--- config.mk ---
export PLATFORM = asap7
export DESIGN_NAME = data_mem_responder
export DESIGN_NICKNAME = d
export VERILOG_FILES = /design/src/rtl/data_mem_responder_pkg.sv /design/src/rtl/data_mem_responder_load_extend.sv /design/src/rtl/data_mem_responder.sv
export SDC_FILE = /design/constraint.sdc
export NUM_CORES = 1
export LEC_CHECK = 0
export ABC_AREA = 1
export BUFFER_PORTS_ARGS = -buffer_cell BUFx4_ASAP7_75t_R
export CORE_ASPECT_RATIO = 1.25
export CORE_MARGIN = 1.2
export CORE_UTILIZATION = 40
export CORNER = BC
export CTS_CLUSTER_SIZE = 28
export DETAILED_ROUTE_END_ITERATION = 12
export HOLD_SLACK_MARGIN = 5.0
export PLACE_DENSITY = 0.71
export SKIP_LAST_GASP = 1
export SLEW_MARGIN = 20
export SYNTH_ARGS = -nofsm -noshare
export SYNTH_HDL_FRONTEND = slang
export SYNTH_HIERARCHICAL = 1
export SYNTH_MINIMUM_KEEP_SIZE = 0
export SYNTH_SLANG_ARGS = --single-unit
--- constraint.sdc ---
# times in ps, capacitances in fF
create_clock -name clk -period 370 [get_ports clk]
set_input_delay 37 -clock clk [delete_from_list [all_inputs] [get_ports clk]]
set_output_delay 37 -clock clk [all_outputs]
set_load 1 [all_outputs]
--- src/rtl/data_mem_responder_pkg.sv ---
`default_nettype none
// ============================================================================
//  Module   : data_mem_responder_pkg
//  Brief    : Load/store size codes, responder state encodings and helpers.
//  Revision : 1.0 - initial release
// ============================================================================
package data_mem_responder_pkg;

    localparam logic [1:0] MEM_BS_NONE = 2'b00;
    localparam logic [1:0] MEM_BS_BYTE = 2'b01;
    localparam logic [1:0] MEM_BS_HALF = 2'b10;
    localparam logic [1:0] MEM_BS_WORD = 2'b11;

    localparam logic [2:0] c_st_idle  = 3'd0;
    localparam logic [2:0] c_st_issue = 3'd1;
    localparam logic [2:0] c_st_drain = 3'd2;
    localparam logic [2:0] c_st_resp  = 3'd3;
    localparam logic [2:0] c_st_err   = 3'd4;

    // Index of the final byte beat for a given access size.
    function automatic logic [1:0] beat_last(input logic [1:0] bs);
        case (bs)
            MEM_BS_HALF: beat_last = 2'd1;
            MEM_BS_WORD: beat_last = 2'd3;
            default:     beat_last = 2'd0;
        endcase
    endfunction

    function automatic logic access_err(input logic [1:0] bs, input logic [1:0] addr_lo);
        case (bs)
            MEM_BS_NONE: access_err = 1'b1;
            MEM_BS_HALF: access_err = addr_lo[0];
            MEM_BS_WORD: access_err = (addr_lo != 2'b00);
            default:     access_err = 1'b0;
        endcase
    endfunction

endpackage
`default_nettype wire

--- src/rtl/data_mem_responder_load_extend.sv ---
`default_nettype none
// ============================================================================
//  Module   : data_mem_responder_load_extend
//  Brief    : Sign/zero extension of an assembled little-endian load word.
//  Revision : 1.0 - initial release
// ============================================================================
module data_mem_responder_load_extend
    import data_mem_responder_pkg::*;
(
    input  logic [31:0] i_word,
    input  logic [1:0]  i_mem_bs,
    input  logic        i_mem_se,
    output logic [31:0] o_rdata
);

    always_comb begin
        o_rdata = i_word;
        case (i_mem_bs)
            MEM_BS_BYTE: o_rdata = {{24{i_mem_se & i_word[7]}},  i_word[7:0]};
            MEM_BS_HALF: o_rdata = {{16{i_mem_se & i_word[15]}}, i_word[15:0]};
            default:     o_rdata = i_word;
        endcase
    end

endmodule
`default_nettype wire

--- src/rtl/data_mem_responder.sv ---
`default_nettype none
// ============================================================================
//  Module   : data_mem_responder
//  Brief    : Byte-serial load/store responder for a byte-wide synchronous RAM.
//  Revision : 1.0 - initial release
// ============================================================================
module data_mem_responder
    import data_mem_responder_pkg::*;
#(
    parameter int ADDR_W = 12
) (
    input  logic              clk,
    input  logic              rst,
    input  logic              req_valid,
    output logic              req_ready,
    input  logic              mem_we,
    input  logic              mem_se,
    input  logic [1:0]        mem_bs,
    input  logic [31:0]       addr,
    input  logic [31:0]       wdata,
    output logic [31:0]       rdata,
    output logic              done,
    output logic              err,
    output logic              ram_en,
    output logic              ram_we,
    output logic [ADDR_W-1:0] ram_addr,
    output logic [7:0]        ram_wdata,
    input  logic [7:0]        ram_rdata
);

    logic [2:0]        r_state;
    logic              r_we;
    logic              r_se;
    logic [1:0]        r_bs;
    logic [ADDR_W-1:0] r_addr;
    logic [31:0]       r_wdata;
    logic [1:0]        r_beat;
    logic [31:0]       r_asm;

    logic              r_req_ready;
    logic              r_done;
    logic              r_err;
    logic [31:0]       r_rdata;
    logic              r_ram_en;
    logic              r_ram_we;
    logic [ADDR_W-1:0] r_ram_addr;
    logic [7:0]        r_ram_wdata;

    logic [1:0]        w_next_beat;
    logic [1:0]        w_prev_beat;
    logic [31:0]       w_assembled;
    logic [31:0]       w_extended;

    assign w_next_beat = r_beat + 2'd1;
    assign w_prev_beat = r_beat - 2'd1;

    // The final byte arrives during DRAIN, so merge it straight from the RAM.
    always_comb begin
        w_assembled = r_asm;
        w_assembled[{r_beat, 3'b000} +: 8] = ram_rdata;
    end

    data_mem_responder_load_extend u_load_extend (
        .i_word   (w_assembled),
        .i_mem_bs (r_bs),
        .i_mem_se (r_se),
        .o_rdata  (w_extended)
    );

    generate
        if (ADDR_W < 32) begin : g_addr_upper
            logic w_unused_addr;
            assign w_unused_addr = ^addr[31:ADDR_W];
        end
    endgenerate

    always_ff @(posedge clk) begin
        if (rst) begin
            r_state     <= c_st_idle;
            r_we        <= 1'b0;
            r_se        <= 1'b0;
            r_bs        <= MEM_BS_NONE;
            r_addr      <= '0;
            r_wdata     <= '0;
            r_beat      <= 2'd0;
            r_asm       <= '0;
            r_req_ready <= 1'b1;
            r_done      <= 1'b0;
            r_err       <= 1'b0;
            r_rdata     <= '0;
            r_ram_en    <= 1'b0;
            r_ram_we    <= 1'b0;
            r_ram_addr  <= '0;
            r_ram_wdata <= '0;
        end else begin
            case (r_state)
                c_st_idle: begin
                    if (req_valid) begin
                        r_we        <= mem_we;
                        r_se        <= mem_se;
                        r_bs        <= mem_bs;
                        r_addr      <= addr[ADDR_W-1:0];
                        r_wdata     <= wdata;
                        r_beat      <= 2'd0;
                        r_asm       <= '0;
                        r_req_ready <= 1'b0;
                        if (access_err(mem_bs, addr[1:0])) begin
                            r_state <= c_st_err;
                            r_done  <= 1'b1;
                            r_err   <= 1'b1;
                        end else begin
                            r_state     <= c_st_issue;
                            r_ram_en    <= 1'b1;
                            r_ram_we    <= mem_we;
                            r_ram_addr  <= addr[ADDR_W-1:0];
                            r_ram_wdata <= wdata[7:0];
                        end
                    end
                end
                c_st_issue: begin
                    // Read data for beat k is on ram_rdata while beat k+1 is issued.
                    if (!r_we && (r_beat != 2'd0)) begin
                        r_asm[{w_prev_beat, 3'b000} +: 8] <= ram_rdata;
                    end
                    if (r_beat == beat_last(r_bs)) begin
                        r_ram_en <= 1'b0;
                        r_ram_we <= 1'b0;
                        if (r_we) begin
                            r_state <= c_st_resp;
                            r_done  <= 1'b1;
                        end else begin
                            r_state <= c_st_drain;
                        end
                    end else begin
                        r_beat      <= w_next_beat;
                        r_ram_addr  <= r_addr + ADDR_W'(w_next_beat);
                        r_ram_wdata <= r_wdata[{w_next_beat, 3'b000} +: 8];
                    end
                end
                c_st_drain: begin
                    r_rdata <= w_extended;
                    r_done  <= 1'b1;
                    r_state <= c_st_resp;
                end
                c_st_resp, c_st_err: begin
                    r_done      <= 1'b0;
                    r_err       <= 1'b0;
                    r_req_ready <= 1'b1;
                    r_state     <= c_st_idle;
                end
                default: begin
                    r_state     <= c_st_idle;
                    r_done      <= 1'b0;
                    r_err       <= 1'b0;
                    r_ram_en    <= 1'b0;
                    r_ram_we    <= 1'b0;
                    r_req_ready <= 1'b1;
                end
            endcase
        end
    end

    assign req_ready = r_req_ready;
    assign done      = r_done;
    assign err       = r_err;
    assign rdata     = r_rdata;
    assign ram_en    = r_ram_en;
    assign ram_we    = r_ram_we;
    assign ram_addr  = r_ram_addr;
    assign ram_wdata = r_ram_wdata;

endmodule
`default_nettype wire

==> flow_metrics.py, run 1 <==
metrics = {
    "sta": {
        "fin_worst_skew_ps": 3.80,
        "worst_slack_setup_final_ps": 72.3,
        "unrepaired_setup_endpoints_after_global_routing": "false",
        "worst_pin_slew_ps": 215,
        "finalSetupViolCount": 0,
        "slew_violations": 0,
        "fmaxAchievable_mhz": 3360,
        "setup_total_negative_slack_ps": 0,
        "max_slew_margin_pct": 32.8,
        "final.period_utilization_pct": 80.5,
        "timing.final.hold_violations": 0,
        "period_minus_slack_ps": 298,
    },
    "clock_network": {
        "clock_tree.buffer_depth": 2,
        "worst_skew_pair.late_latency_ps": 62,
        "numCtsBuffers": 17,
        "numClockSinks": 142,
        "clock_tree.htree_level_count": 4,
        "clock-root-buffer": "BUFx4_ASAP7_75t_R",
        "worst_path_clk_slew_ps": 13,
        "post-cts-setup-buffers": 0,
        "cts_tree": "done",
    },
    "hold_path": {
        "holdCritPathClass": "in2reg",
    },
    "synth": {
        "postSynthCellCount": 890,
        "ys_seq_area_share_pct": 38.5,
        "ys_seq_elements": 142,
        "synthesis.yosys.warnings": 33,
        "syn_avg_cell_area_um2": 0.121,
        "syn_nets": 970,
        "post_synth_instance_area_um2": 108,
        "netlist-cell-type-count": 33,
    },
    "detailed_routing": {
        "wl_per_cell_um": 1.96,
        "detailedRoute.firstIterationViolations": 193,
        "total_via_count_in_the_routed_design": 7639,
        "post-route-drc-count": 0,
        "detail-route-antenna-nets": 0,
        "wirelength_um": 2290,
        "vias_per_cell": 6.53,
        "detailedRoute.firstPassIterationCount": 4,
    },
    "power_and_ir_drop": {
        "sw_frac_of_total_pct": 30.6,
        "seq_power_share_pct": 36.0,
        "power_frac_clock_pct": 31.0,
        "combPwrFrac_pct": 32.9,
        "power.density_cell_area_mw_per_mm2": 18100,
        "vdd_ir_drop_max_mv": 4.57,
        "totalPowerFinal_mw": 2.36,
        "switching_power_mw": 0.721,
        "power_leakage_nw": 86.0,
        "p_int_mw": 1.64,
    },
    "outcome": {
        "run_status": "finished clean",
    },
    "floorplanning": {
        "design.die.area_um2": 354,
        "chipHeight_um": 20.7,
        "io-pin-count": 136,
        "floorplan.initialDensity_pct": 40.8,
        "width_of_the_die_um": 17.1,
        "row_count": 67,
        "core_area_um2": 264,
    },
    "setup_path": {
        "critical_path.max_fanout": 14,
        "critPathArrivalTime_ps": 352,
        "crit_type": "reg2reg",
        "cp-start-kind": "flip-flop",
        "cp.required_ps": 424,
        "timing.critical_path.to_type": "flip-flop",
    },
    "cells_and_area": {
        "multiInputGateArea_um2": 55.4,
        "syn_to_final_growth_pct": 20.8,
        "final_net_count": 1102,
        "diodes": 0,
        "post_route_cells_drive_above_1_share_pct": 43.3,
        "fill_cells": 1369,
        "most_common_library_cell_in_the_layout_ignoring_fill_and_taps": "OA21x2_ASAP7_75t_R",
        "register_area_um2": 41.4,
        "layout_common_cells": "143 x OA21x2_ASAP7_75t_R, 142 x DFFHQNx1_ASAP7_75t_R, 129 x INVx1_ASAP7_75t_R, 116 x BUFx4_ASAP7_75t_R, 88 x NAND2x1_ASAP7_75t_R",
    },
    "global_route": {
        "globalRoute.totalOverflow": 0,
        "globalRouteTotalUtil_pct": 7.94,
        "grt_pass1_vias": 7292,
        "grt_first_pass_wirelength_um": 3610,
        "grt_start_max_net_pins": 93,
    },
    "placement": {
        "finalWeightedCongestion": 0.555,
        "io_buffer_count": 115,
        "pre_cts_slack_ps": 68.8,
        "hpwl_dp_um": 1580,
    },
    "flow_run": {
        "drv_cap": 0,
    },
}
==> worst paths after layout <==
| check | depth (start not counted) | endpoint | start | slack, ps |
|---|---|---|---|---|
| worst max register to register | 8 | rdata[31] | r_beat[0] | 72 |
| worst min-delay path | 3 | r_bs[0] | mem_bs[0] | 8 |
| worst max-delay path | 8 | rdata[31] | r_beat[0] | 72 |
| worst min register to register | 1 | ram_addr[1] | ram_addr[1] | 36 |
==> kinds of logic (layout without fill, tap and decap cells) <==
group	count (synthesis)	after routing	share of synthesized area (%)
AOI/OAI and AO/OA	301	301	29.3
and+or+nand+nor	244	244	21.1
buffers and inverters	197	342	10.1
DFF	142	142	38.5
xor gates and xnor gates	5	5	0.745
adders and majority gates	1	1	0.190
==> state kept, by name, summed over array words and instances, names as in the netlist <==
signal and cells:
rdata 32, r_se 1, r_wdata 32, r_we 1
ram_we 1, r_addr 12, ram_en 1, r_bs 2
r_asm 32, r_state 3, done 1, err 1
ram_wdata 8, ram_addr 12, req_ready 1, r_beat 2
==> power groups by stage <==
stage,Sequential (mW),Clock [mW],Combinational (mW)
4_1_cts,0.851,0.738,0.776
5_1_grt,0.857,0.757,0.814
6_report,0.850,0.732,0.776
2_1_floorplan,0.862,0,0.588
3_5_place_dp,0.869,0,0.761
3_3_place_gp,0.869,0,0.758
==> stage by stage <==
stage	util, %	area (µm²)	instances	hold slack, ps
2_1_floorplan	-	108	890	35.1
3_3_place_gp	45.4	120	1088	36.3
3_5_place_dp	45.4	120	1088	36.4
4_1_cts	49.3	130	1168	5.33
5_1_grt	49.3	130	1169	5.03
6_report	49.3	130	1169	7.99
==> cells in the mapped netlist <==
cell type             count  area [µm²]
BUFx2_ASAP7_75t_R        59        4.30
XNOR2x2_ASAP7_75t_R       1       0.160
AND2x2_ASAP7_75t_R       34        2.97
BUFx12f_ASAP7_75t_R       1       0.262
NAND2x2_ASAP7_75t_R      12        1.75
OR3x1_ASAP7_75t_R         1      0.0875
INVx1_ASAP7_75t_R       130        5.69
OR2x2_ASAP7_75t_R         1      0.0875
DFFHQNx1_ASAP7_75t_R    142        41.4
BUFx6f_ASAP7_75t_R        1       0.146
NOR3x1_ASAP7_75t_R        2       0.321
NOR2x1_ASAP7_75t_R       49        4.29
OA211x2_ASAP7_75t_R      36        4.20
AND3x1_ASAP7_75t_R       44        3.85
OR4x1_ASAP7_75t_R         3       0.306
AND4x1_ASAP7_75t_R        2       0.204
AND2x4_ASAP7_75t_R        1       0.146
OAI21x1_ASAP7_75t_R      20        2.33
AO22x1_ASAP7_75t_R        1       0.131
OAI22x1_ASAP7_75t_R      16        2.33
AOI21x1_ASAP7_75t_R      16        1.87
NAND3x1_ASAP7_75t_R       4       0.642
BUFx3_ASAP7_75t_R         2       0.175
AO21x1_ASAP7_75t_R       68        5.95
AOI211x1_ASAP7_75t_R      1       0.175
NOR2x2_ASAP7_75t_R        2       0.292
INVx4_ASAP7_75t_R         1      0.0875
INVx3_ASAP7_75t_R         2       0.146
XOR2x2_ASAP7_75t_R        4       0.642
OA21x2_ASAP7_75t_R      143        14.6
FAx1_ASAP7_75t_R          1       0.204
NAND2x1_ASAP7_75t_R      89        7.79
BUFx4f_ASAP7_75t_R        1       0.117
==> layout make-up <==
type                       count  area share (%)
tap                          134            3.00
timing repair buffer         177            12.8
sequential                   142            31.8
multi-input combinational    551            42.6
clock buffer                  26            4.65
clock inverter                 6           0.583
inverter                     133            4.56
==> critical path, cell delays in order (launching register included) <==
cell and delay [ps]:
DFFHQNx1_ASAP7_75t_R 64, BUFx3_ASAP7_75t_R 31, NOR2x1_ASAP7_75t_R 37, INVx1_ASAP7_75t_R 67
AO21x1_ASAP7_75t_R 25, NAND2x1_ASAP7_75t_R 8, NAND2x1_ASAP7_75t_R 16, OA21x2_ASAP7_75t_R 21
OA21x2_ASAP7_75t_R 15
==> per-layer routing <==
| layer | wire (µm) | vias to the layer above | global-route usage (%) | part of all wire, % |
|---|---|---|---|---|
| M7 | 0 | - | 0 | 0 |
| M6 | 0 | 0 | 0 | 0 |
| M5 | 73 | 0 | 2.32 | 3.2 |
| M4 | 168 | 76 | 2.41 | 7.3 |
| M3 | 1140 | 344 | 16.2 | 50 |
| M2 | 901 | 4057 | 17.6 | 39 |
| M1 | - | 3162 | - | - |
==> what timing repair did <==
item,4_1_cts,5_1_grt
resized for setup,0,0
endpoints found under the hold margin,50,1
hold buffers,48,1
Power figures use the tool's default switching activity.
==> inputs of run 2 (changes only) <==
==> constraint.sdc (replaced) <==
# times in ps, capacitances in fF
create_clock -name clk -period 310 [get_ports clk]
set_input_delay 31 -clock clk [delete_from_list [all_inputs] [get_ports clk]]
set_output_delay 31 -clock clk [all_outputs]
set_load 1 [all_outputs]
==> flow_metrics.py, run 2 (synthesis results as in run 1) <==
metrics = {
    "outcome": {
        "run_status": "finished clean",
    },
    "sta": {
        "final.period_utilization_pct": 86.4,
        "fin_worst_skew_ps": 4.02,
        "setup_total_negative_slack_ps": 0,
        "finalHoldWorstSlack_ps": 6.95,
        "worst_slack_setup_final_ps": 42.2,
        "slew_violations": 0,
        "timing.final.hold_violations": 0,
        "worst_pin_slew_ps": 123,
        "max_slew_margin_pct": 61.7,
        "unrepaired_setup_endpoints_after_global_routing": "false",
        "finalSetupViolCount": 0,
        "period_minus_slack_ps": 268,
        "fmaxAchievable_mhz": 3730,
    },
    "setup_path": {
        "cp-start-kind": "flip-flop",
        "timing.critical_path.to_type": "flip-flop",
        "critPathArrivalTime_ps": 322,
        "crit_type": "reg2reg",
        "critical_path.max_fanout": 21,
        "cp.required_ps": 364,
    },
    "cells_and_area": {
        "multiInputGateArea_um2": 55.4,
        "final_cell_area_um2": 133,
        "register_area_um2": 41.4,
        "most_common_library_cell_in_the_layout_ignoring_fill_and_taps": "OA21x2_ASAP7_75t_R",
        "post_route_cells_drive_above_1_share_pct": 45.4,
        "instances_no_fill": 1210,
        "syn_to_final_growth_pct": 23.7,
        "final_core_utilization_pct": 50.5,
        "layout_common_cells": "143 x OA21x2_ASAP7_75t_R, 142 x DFFHQNx1_ASAP7_75t_R, 129 x INVx1_ASAP7_75t_R, 116 x BUFx4_ASAP7_75t_R, 88 x NAND2x1_ASAP7_75t_R",
        "fill_cells": 1331,
        "diodes": 0,
        "final_net_count": 1143,
    },
    "placement": {
        "placedCellCount": 1092,
        "detailed_place.area_um2": 120,
        "hpwl_dp_um": 1600,
        "io_buffer_count": 115,
        "pre_cts_slack_ps": 39.9,
        "finalWeightedCongestion": 0.561,
    },
    "clock_network": {
        "clock-root-buffer": "BUFx4_ASAP7_75t_R",
        "numCtsBuffers": 17,
        "numClockSinks": 142,
        "cts_tree": "done",
        "ctsResizeCount": 0,
        "clock_tree.htree_level_count": 4,
        "clock_tree.buffer_depth": 2,
        "worst_skew_pair.late_latency_ps": 64,
        "worst_path_clk_slew_ps": 15,
    },
    "detailed_routing": {
        "detailedRoute.firstPassIterationCount": 4,
        "total_via_count_in_the_routed_design": 7833,
        "post-route-drc-count": 0,
        "detailedRoute.firstIterationViolations": 177,
        "detail-route-antenna-nets": 0,
        "wl_per_cell_um": 1.91,
        "vias_per_cell": 6.47,
        "wirelength_um": 2310,
    },
    "floorplanning": {
        "chipHeight_um": 20.7,
        "design.die.area_um2": 354,
        "core_area_um2": 264,
        "width_of_the_die_um": 17.1,
        "row_count": 67,
        "io-pin-count": 136,
        "floorplan.initialDensity_pct": 40.8,
    },
    "power_and_ir_drop": {
        "power.density_cell_area_mw_per_mm2": 20300,
        "power_leakage_nw": 86.9,
        "vdd_ir_drop_max_mv": 5.07,
        "totalPowerFinal_mw": 2.70,
    },
    "hold_path": {
        "holdCritPathClass": "in2reg",
    },
    "global_route": {
        "globalRouteTotalUtil_pct": 8.04,
        "grt_first_pass_wirelength_um": 3690,
        "globalRoute.totalOverflow": 0,
        "grt_start_max_net_pins": 61,
        "grt_pass1_vias": 7537,
    },
    "flow_run": {
        "drv_cap": 0,
    },
}
run 2: cell types whose count changed in the layout (fill, tap and decap cells not counted), moves of 2 or more:
cell | previous run | this run
CKINVDCx6p67_ASAP7_75t_R | 0 | 2
CKINVDCx5p33_ASAP7_75t_R | 1 | 4
BUFx24_ASAP7_75t_R | 4 | 1
BUFx3_ASAP7_75t_R | 10 | 14
BUFx2_ASAP7_75t_R | 49 | 86
BUFx4f_ASAP7_75t_R | 2 | 0
run 2: power breakdown:
| part | switching [mW] | total, mW | leakage [nW] | internal [mW] |
|---|---|---|---|---|
| Sequential | 0.0855 | 1.01 | 23.1 | 0.928 |
| Clock | 0.336 | 0.760 | 5.22 | 0.424 |
| Combinational | 0.473 | 0.924 | 58.6 | 0.451 |
| Total | 0.895 | 2.70 | 86.9 | 1.80 |
run 2: layout make-up:
| type | instances | area share, % |
|---|---|---|
| clock inverters | 12 | 1.95 |
| well taps | 134 | 2.93 |
| inverters | 133 | 4.46 |
| flip-flops and latches | 142 | 31.1 |
| clock buffers | 20 | 3.21 |
| multi-input cells | 551 | 41.6 |
| repair buffers | 218 | 14.8 |
run 2: final timing paths:
check	from	to	slack (ps)	cells after the start
worst min register to register	ram_addr[1]	ram_addr[1]	36	1
worst max-delay path	r_beat[0]	rdata[29]	42	10
worst max register to register	r_beat[0]	rdata[29]	42	10
worst min-delay path	rst	ram_addr[9]	7	3
run 2: critical path, stage by stage (launching register included):
cell and delay, ps:
DFFHQNx1_ASAP7_75t_R 42, BUFx3_ASAP7_75t_R 30, AND2x2_ASAP7_75t_R 23, INVx1_ASAP7_75t_R 9, AO21x1_ASAP7_75t_R 18, NAND2x1_ASAP7_75t_R 11
NOR2x2_ASAP7_75t_R 18, NOR2x2_ASAP7_75t_R 42, NAND2x1_ASAP7_75t_R 20, OA21x2_ASAP7_75t_R 18, OA21x2_ASAP7_75t_R 16
run 2: per-layer routing:
layer | wire [µm] | up-vias | GRT usage (%)
M7 | 0 | - | 0
M4 | 178 | 77 | 2.51
M2 | 899 | 4161 | 17.9
M1 | - | 3244 | -
M6 | 0 | 0 | 0
M5 | 67 | 0 | 1.95
M3 | 1160 | 351 | 16.6
run 2: repair_timing:
item                                   4_1_cts  5_1_grt
endpoints found under the hold margin       59        5
hold buffers                                81        5
setup buffers                                0        0
==> inputs of run 3 (changes only) <==
==> constraint.sdc (replaced) <==
# times in ps, capacitances in fF
create_clock -name clk -period 270 [get_ports clk]
set_input_delay 27 -clock clk [delete_from_list [all_inputs] [get_ports clk]]
set_output_delay 27 -clock clk [all_outputs]
set_load 1 [all_outputs]
==> flow_metrics.py, run 3 (synthesis results as in run 1) <==
metrics = {
    "floorplanning": {
        "core_area_um2": 264,
        "width_of_the_die_um": 17.1,
        "chipHeight_um": 20.7,
        "row_count": 67,
        "io-pin-count": 136,
        "design.die.area_um2": 354,
        "floorplan.initialDensity_pct": 40.8,
    },
    "power_and_ir_drop": {
        "power_frac_clock_pct": 31.2,
        "sw_frac_of_total_pct": 29.9,
        "combPwrFrac_pct": 33.1,
        "power.density_cell_area_mw_per_mm2": 24100,
        "switching_power_mw": 0.977,
        "seq_power_share_pct": 35.7,
        "vdd_ir_drop_max_mv": 6.54,
        "p_int_mw": 2.29,
        "power_leakage_nw": 91.0,
    },
    "setup_path": {
        "critPathArrivalTime_ps": 313,
        "reg2reg_to": "ram_addr[10]",
        "critical_path.max_fanout": 6,
        "rr_worst_depth": 10,
        "cp-start-kind": "flip-flop",
        "ff2ff_setup_slack_ps": 10,
        "worstPathCellList": "INVx1 -> NOR2x1 -> NOR2x1 -> FAx1 -> NAND3x1 -> NOR2x1 -> AOI21x1 -> OA21x2 -> NOR2x1 -> NOR2x1",
        "critical-path-max-stage-delay_ps": 50,
        "cp.required_ps": 323,
        "crit_path_top_delay_cell": "DFFHQNx1_ASAP7_75t_R",
        "critPathMostFrequentCell": "NOR2x1_ASAP7_75t_R",
        "crit_type": "reg2reg",
        "timing.rr.start": "r_beat[0]",
        "timing.critical_path.to_type": "flip-flop",
        "setup.worst_path.end": "ram_addr[10]",
        "cp-startpoint": "r_beat[0]",
    },
    "placement": {
        "finalWeightedCongestion": 0.569,
        "io_buffer_count": 115,
        "detailed_place.area_um2": 121,
        "hpwl_dp_um": 1640,
        "placedCellCount": 1105,
    },
    "sta": {
        "slew_violations": 0,
        "worst_pin_slew_ps": 78.4,
        "period_minus_slack_ps": 260,
        "timing.final.hold_violations": 0,
        "finalSetupViolCount": 0,
        "final.period_utilization_pct": 96.3,
        "fmaxAchievable_mhz": 3850,
        "fin_worst_skew_ps": 6.57,
        "finalHoldWorstSlack_ps": 7.25,
        "max_slew_margin_pct": 75.5,
        "setup_total_negative_slack_ps": 0,
        "unrepaired_setup_endpoints_after_global_routing": "false",
    },
    "cells_and_area": {
        "final_cell_area_um2": 136,
        "most_common_library_cell_in_the_layout_ignoring_fill_and_taps": "OA21x2_ASAP7_75t_R",
        "fill_cells": 1351,
        "layout_common_cells": "143 x OA21x2_ASAP7_75t_R, 142 x DFFHQNx1_ASAP7_75t_R, 127 x INVx1_ASAP7_75t_R, 116 x BUFx4_ASAP7_75t_R, 102 x BUFx2_ASAP7_75t_R",
        "diodes": 0,
        "instances_no_fill": 1238,
        "post_route_cells_drive_above_1_share_pct": 47.0,
        "syn_to_final_growth_pct": 25.9,
        "final_net_count": 1171,
    },
    "detailed_routing": {
        "vias_per_cell": 6.50,
        "post-route-drc-count": 0,
        "detail-route-antenna-nets": 0,
        "wirelength_um": 2330,
        "detailedRoute.firstIterationViolations": 114,
        "detailedRoute.firstPassIterationCount": 3,
        "total_via_count_in_the_routed_design": 8050,
        "wl_per_cell_um": 1.88,
    },
    "clock_network": {
        "numCtsBuffers": 17,
        "clock-root-buffer": "BUFx4_ASAP7_75t_R",
        "post-cts-setup-buffers": 0,
        "numClockSinks": 142,
        "worst_path_clk_slew_ps": 12,
        "ctsResizeCount": 0,
        "clock_tree.htree_level_count": 4,
        "clock_tree.buffer_depth": 2,
        "worst_skew_pair.late_latency_ps": 66,
        "cts_tree": "done",
    },
    "global_route": {
        "grt_first_pass_wirelength_um": 3740,
        "globalRouteTotalUtil_pct": 8.15,
        "grt_pass1_vias": 7736,
        "globalRoute.totalOverflow": 0,
        "grt_start_max_net_pins": 54,
    },
    "outcome": {
        "run_status": "finished clean",
    },
    "hold_path": {
        "holdCritPathClass": "in2reg",
    },
    "flow_run": {
        "drv_cap": 0,
    },
}
==> run 3: changes by cell type in the layout (fill, tap and decap cells not counted), sizes merged <==
| cell | previous run | this run |
|---|---|---|
| BUF | 238 | 276 |
| INV | 139 | 135 |
| CKINVDC | 6 | 0 |
==> run 3: power groups by stage <==
stage	registers [mW]	clock network, mW	logic (mW)
detailed placement	1.19	0	1.05
floorplan	1.18	0	0.806
finish	1.17	1.02	1.08
global placement	1.19	0	1.04
CTS	1.17	1.02	1.08
global route	1.17	1.05	1.14
==> run 3: per-stage QoR <==
step           power [mW]  worst slack [ps]  util (%)
3_5_place_dp         2.24              7.34      46.1
3_3_place_gp         2.23              10.6      46.1
5_1_grt              3.36              1.13      51.4
4_1_cts              3.28              9.44      51.2
6_report             3.26              9.94      51.4
2_1_floorplan        1.99             0.360         -
==> run 3: what timing repair did <==
action	4_1_cts	5_1_grt
endpoints found under the hold margin	73	6
setup endpoints to repair	0	3
hold buffers	95	6
==> run 3: worst min-delay path by stage <==
stage                      startpoint           to  slack (ps)  cells past startpoint
after global placement    ram_addr[1]  ram_addr[1]          36                      1
after detailed placement          err          err          37                      1
after global routing        wdata[15]  r_wdata[15]           6                      4
final                       mem_bs[1]      r_bs[1]           7                      4
after floorplan               addr[9]    r_addr[9]          32                      2
after CTS                     addr[8]    r_addr[8]           5                      4
==> run 3: per-layer routing <==
layer	vias up	wire, µm	track usage [%]
M1	3300	-	-
M2	4287	886	17.8
M7	-	0	0
M5	0	77	2.38
M6	0	0	0
M4	77	203	2.85
M3	386	1160	16.6
==> run 3: area by class of cell <==
cell class              instances  area (µm²)  share of cell area, %
clock inverters                 2       0.175                  0.129
repair buffers                246        22.2                   16.4
clock buffers                  30        6.53                   4.82
well taps                     134        3.91                   2.88
flip-flops and latches        142        41.4                   30.5
multi-input cells             551        55.4                   40.9
inverters                     133        5.96                   4.40
==> run 3: critical path: cells and delay by family (launching register included) <==
| family | cells | cell delay, ps |
|---|---|---|
| flip-flops | 1 | 50 |
| AO/OA/AOI/OAI | 2 | 34 |
| AND/OR/NAND/NOR | 6 | 104 |
| adder cells (fa/ha/maj) | 1 | 33 |
| buffers and inverters | 1 | 24 |
